$ cat src/rtl/seq_det_pkg.sv
// rtl/seq_det_pkg.sv - shared defaults and helpers for the serial pattern detector
// Contents:
//   SEQ_N, SEQ_PATTERN, SEQ_CNT_W : default pattern length, pattern and counter width
//   fill_width(n)                 : bits needed to hold a fill level of 0..n
package seq_det_pkg;

  localparam int         SEQ_N       = 4;
  localparam logic [3:0] SEQ_PATTERN = 4'b1011;
  localparam int         SEQ_CNT_W   = 8;

  function automatic int fill_width(input int n);
    return $clog2(n + 1);
  endfunction

endpackage

$ cat src/rtl/sat_counter.sv
// rtl/sat_counter.sv - saturating up-counter with synchronous clear
// Ports:
//   clk     : rising-edge clock
//   clear_n : asynchronous active-low reset, q -> 0
//   clr     : synchronous clear, wins over inc
//   inc     : add one unless already at all-ones
//   q       : counter value
module sat_counter #(
  parameter int W = 8
) (
  input  logic         clk,
  input  logic         clear_n,
  input  logic         clr,
  input  logic         inc,
  output logic [W-1:0] q
);

  always_ff @(posedge clk or negedge clear_n) begin
    if (!clear_n) begin
      q <= '0;
    end else if (clr) begin
      q <= '0;
    end else if (inc && (q != '1)) begin
      q <= q + 1'b1;
    end
  end

endmodule

$ cat src/rtl/seq_detector_sr.sv
// rtl/seq_detector_sr.sv - sliding-window serial pattern detector with match counter
// Ports:
//   clk         : rising-edge clock
//   clear_n     : asynchronous active-low reset
//   din         : serial data bit
//   din_valid   : din is sampled this cycle
//   flush       : synchronous, discards the partial window (wins over din_valid)
//   count_clr   : synchronous, zeroes match_count (wins over an increment)
//   match       : registered one-cycle pulse when the window equals PATTERN
//   match_count : saturating number of matches
//   fill_level  : qualified bits currently in the window (0..N)
//   window      : last N qualified bits, newest in LSB
module seq_detector_sr
  import seq_det_pkg::*;
#(
  parameter int             N       = SEQ_N,
  parameter logic [N-1:0]   PATTERN = N'(SEQ_PATTERN),
  parameter bit             OVERLAP = 1'b1,
  parameter int             CNT_W   = SEQ_CNT_W,
  localparam int            FW      = fill_width(N)
) (
  input  logic             clk,
  input  logic             clear_n,
  input  logic             din,
  input  logic             din_valid,
  input  logic             flush,
  input  logic             count_clr,
  output logic             match,
  output logic [CNT_W-1:0] match_count,
  output logic [FW-1:0]    fill_level,
  output logic [N-1:0]     window
);

  logic [N-1:0]  window_nx;
  logic [FW-1:0] fill_nx;
  logic          hit;

  // fill_level gates the compare so a reset window of zeros never
  // matches an all-zero pattern before N real bits have arrived.
  always_comb begin
    window_nx = {window[N-2:0], din};
    fill_nx   = (fill_level == FW'(N)) ? fill_level : fill_level + 1'b1;
    hit       = (fill_nx == FW'(N)) && (window_nx == PATTERN);
  end

  always_ff @(posedge clk or negedge clear_n) begin
    if (!clear_n) begin
      window     <= '0;
      fill_level <= '0;
      match      <= 1'b0;
    end else if (flush) begin
      window     <= '0;
      fill_level <= '0;
      match      <= 1'b0;
    end else if (din_valid) begin
      window <= window_nx;
      match  <= hit;
      // Non-overlapping mode keeps the bits but demands N fresh ones
      // before the next compare can succeed.
      fill_level <= (hit && !OVERLAP) ? '0 : fill_nx;
    end else begin
      match <= 1'b0;
    end
  end

  sat_counter #(
    .W (CNT_W)
  ) u_match_cnt (
    .clk     (clk),
    .clear_n (clear_n),
    .clr     (count_clr),
    .inc     (din_valid && !flush && hit),
    .q       (match_count)
  );

endmodule

$ cat config.mk
export PLATFORM = asap7
export DESIGN_NAME = seq_detector_sr
export DESIGN_NICKNAME = d
export VERILOG_FILES = /design/src/rtl/seq_det_pkg.sv /design/src/rtl/sat_counter.sv /design/src/rtl/seq_detector_sr.sv
export SDC_FILE = /design/constraint.sdc
export NUM_CORES = 1
export LEC_CHECK = 0
export BUFFER_PORTS_ARGS = -buffer_cell BUFx3_ASAP7_75t_R
export CORE_MARGIN = 1
export CORE_UTILIZATION = 35
export CORNER = TC
export DETAILED_ROUTE_END_ITERATION = 10
export GPL_TIMING_DRIVEN = 0
export PLACE_DENSITY = 0.64
export SETUP_SLACK_MARGIN = 2.0
export SLEW_MARGIN = 40
export SYNTH_ARGS = -nofsm -noshare
export SYNTH_HDL_FRONTEND = slang
export SYNTH_SLANG_ARGS = --single-unit
$ cat constraint.sdc
# times in ps, capacitances in fF
create_clock -name clk -period 257 [get_ports clk]
set_clock_uncertainty 10 [all_clocks]
set_input_delay 38.55 -clock clk [delete_from_list [all_inputs] [get_ports clk]]
set_output_delay 38.55 -clock clk [all_outputs]
set_load 1 [all_outputs]
==> results.toml <==
[floorplan]
die_w_um = 8.08
io_pins = 22
rows = 22
core-area_um2 = 35.9
start_util_pct = 36.0
die_h_um = 8.08
dieArea_um2 = 65.3

[cells_and_area]
stdcell_area_um2 = 18.7
fin_cells = 194
nets = 158
layout-drive-gt1-share_pct = 49.3
areaGrowthSynthToFinish_pct = 44.8
diodes = 0

[placed_design]
place.gp.congestion = 0.502
hpwl_um = 183
portBuffers = 21
dp_cells = 171
placed_cell_area_um2 = 16.7

[clock_network]
tritoncts = "built"
root_buffer = "BUFx2"
cts_made_buffers = 3
clockBufferDepth = 2
h-tree-depth = 1
cts_sinks = 16
clk_pin_slew_ps = 27
clk_latency_ps = 43

[synthesis]
synth_ff_type = "DFFASRHQNx1"
syn_inst = 91
synth_seq_area_share_pct = 46.9
synthTopCellsByArea = "DFFASRHQNx1 47%, OA211x2 8.1%, INVx1 5.1%"
async_flop_share_pct = 100
yosysUniqueCellTypes = 23
post_synth_most_frequent_cells = "16 x DFFASRHQNx1, 15 x INVx1, 9 x OA211x2"
netlist.area_leader.share_pct = 46.9
syn_area_um2 = 12.9
synth-seq-cells = 16
postSynthAreaPerCell_um2 = 0.142
synth_top_cell_by_area = "DFFASRHQNx1"
ys_warn_count = 1
synth_most_common_cell = "DFFASRHQNx1"

[min_path]
worstHoldEndpoint = "u_match_cnt.q[7]$_DFFE_PN0P_"
hold_path_depth = 3
hp-class = "in -> reg"
hp-start = "count_clr"

[route]
drt_pass1_iterations = 2
wl_per_cell_um = 1.34
ant_nets = 0
viasPerCell = 5.25
drt_iter0_drc = 14
routed_wl_um = 259
drc = 0
dr_total_vias = 1019

[timing]
rsz0062_at_grt = "yes"
fin_crit_ps = 254
slew_headroom_pct = 75.8
fin_setup_tns_ps = 0
hold_violations = 0
fmax_mhz = 3940
setup_viol = 0
slew_violations = 0
period_share_pct = 98.8
tightest_slew_ps = 77.4

[global_routing]
grt-ovfl-total = 0
grt_pass1_vias = 960
track_usage_pct = 5.03
grt_pass1_wl_um = 421
grt_max_degree = 17

[worst_setup_path]
cp.required_ps = 277
worstPathMaxFanout = 4
rr_worst_depth = 5
r2r_end = "u_match_cnt.q[3]$_DFFE_PN0P_"
cp-start-kind = "flip-flop"
cp.arrival_ps = 274
r2r_start = "u_match_cnt.q[5]$_DFFE_PN0P_"
cp-end-kind = "flip-flop"
crit_type = "reg -> reg"
rrSetupSlack_ps = 3

[pwr]
leakagePower_nw = 16.3
powerDensity_mw_per_mm2 = 5390
vdd_drop_max_v = 0.00175
finalPower_w = 0.000101

[flow_run]
maxCapViolations = 0

[status]
run_status = "complete, no violations"
[worst max-delay path by stage]
stage                                             from                      endpoint  slack [ps]  cells past startpoint
after detailed placement  u_match_cnt.q[3]$_DFFE_PN0P_  u_match_cnt.q[1]$_DFFE_PN0P_         -20                      5
after CTS                 u_match_cnt.q[4]$_DFFE_PN0P_  u_match_cnt.q[3]$_DFFE_PN0P_          -8                      6
after global placement    u_match_cnt.q[1]$_DFFE_PN0P_  u_match_cnt.q[1]$_DFFE_PN0P_         -18                      5
after floorplan           u_match_cnt.q[1]$_DFFE_PN0P_  u_match_cnt.q[1]$_DFFE_PN0P_          -8                      5
after global routing      u_match_cnt.q[5]$_DFFE_PN0P_  u_match_cnt.q[3]$_DFFE_PN0P_        -0.9                      5
final                     u_match_cnt.q[5]$_DFFE_PN0P_  u_match_cnt.q[3]$_DFFE_PN0P_           3                      5
[cell type report]
type / instances / area, µm²
Buffer: 1 / 0.0729
Multi-Input combinational cell: 51 / 5.73
Timing Repair Buffer: 42 / 3.63
Clock buffer: 3 / 0.219
Tie cell: 16 / 0.700
Sequential cell: 16 / 6.07
Inverter: 21 / 1.02
Tap cell: 44 / 1.28
Fill cell: 206 / 17.2
[registers in the layout (all words and copies together), names as in the netlist]
signal,count
fill_level,3
match,1
u_match_cnt.q,8
window,4
[report_power, final]
part,internal [W],switching [W]
registers,0.0000448,0.00000181
logic,0.00000997,0.0000103
clock network,0.0000122,0.0000218
total,0.0000669,0.0000339
[stage by stage]
stage	utilization, %	worst slack, ps	hold WS (ps)
floorplan	-	-8.30	7.39
detailed placement	46.5	-20.1	32.4
global placement	46.5	-18.5	32.3
global route	52.1	-0.882	5.29
CTS	51.0	-8.20	5.40
finish	52.1	3.16	6.51
[layer usage]
metal / global-route usage [%] / share of wire (%) / wire length (µm) / vias to the layer above
M3: 9.86 / 47 / 123 / 51
M7: 0 / 0 / 0 / -
M1: - / - / - / 405
M2: 11.2 / 42 / 108 / 554
M5: 1.26 / 1.9 / 5 / 0
M6: 0 / 0 / 0 / 0
M4: 2.27 / 8.1 / 21 / 9
[cells by family after synthesis]
| kind of cell | Yosys count | synth area share [%] |
|---|---|---|
| AO/OA/AOI/OAI | 18 | 15.9 |
| AND/OR/NAND/NOR | 30 | 23.4 |
| buffers and inverters | 23 | 9.47 |
| XOR/XNOR | 3 | 3.95 |
| other | 1 | 0.338 |
| flip-flops | 16 | 46.9 |
[cells in the final DEF, fill, tap and decap left out, drive strengths merged]
cell / Yosys / final
BUF: 2 / 46
INV: 21 / 21
DFFASRHQN: 16 / 16
TIEHI: 1 / 16
OA211: 9 / 9
NOR2: 6 / 6
AND3: 6 / 6
AND2: 5 / 5
OR4: 4 / 4
NAND2: 3 / 3
OR5: 3 / 3
OA21: 3 / 3
XNOR2: 3 / 3
OAI21: 2 / 2
OR3: 2 / 2
AO21: 2 / 2
AND5: 1 / 1
AOI21: 1 / 1
AOI211: 1 / 1
[repair_timing]
| item | 4_1_cts | 5_1_grt |
|---|---|---|
| setup buffers | 12 | 6 |
| setup endpoints to repair | 7 | 4 |
| resized for setup | 2 | 2 |
| pin swaps | 3 | 5 |
| hold endpoints to repair | 18 | 0 |
| hold buffers | 3 | 0 |
[critical path, cell delays in order (launching register included)]
cell	delay, ps
DFFASRHQNx1	71
OR4x1	52
OA211x2	35
OA211x2	38
XNOR2x1	12
AND2x2	21
No activity file was read; power rests on OpenSTA's default activity.
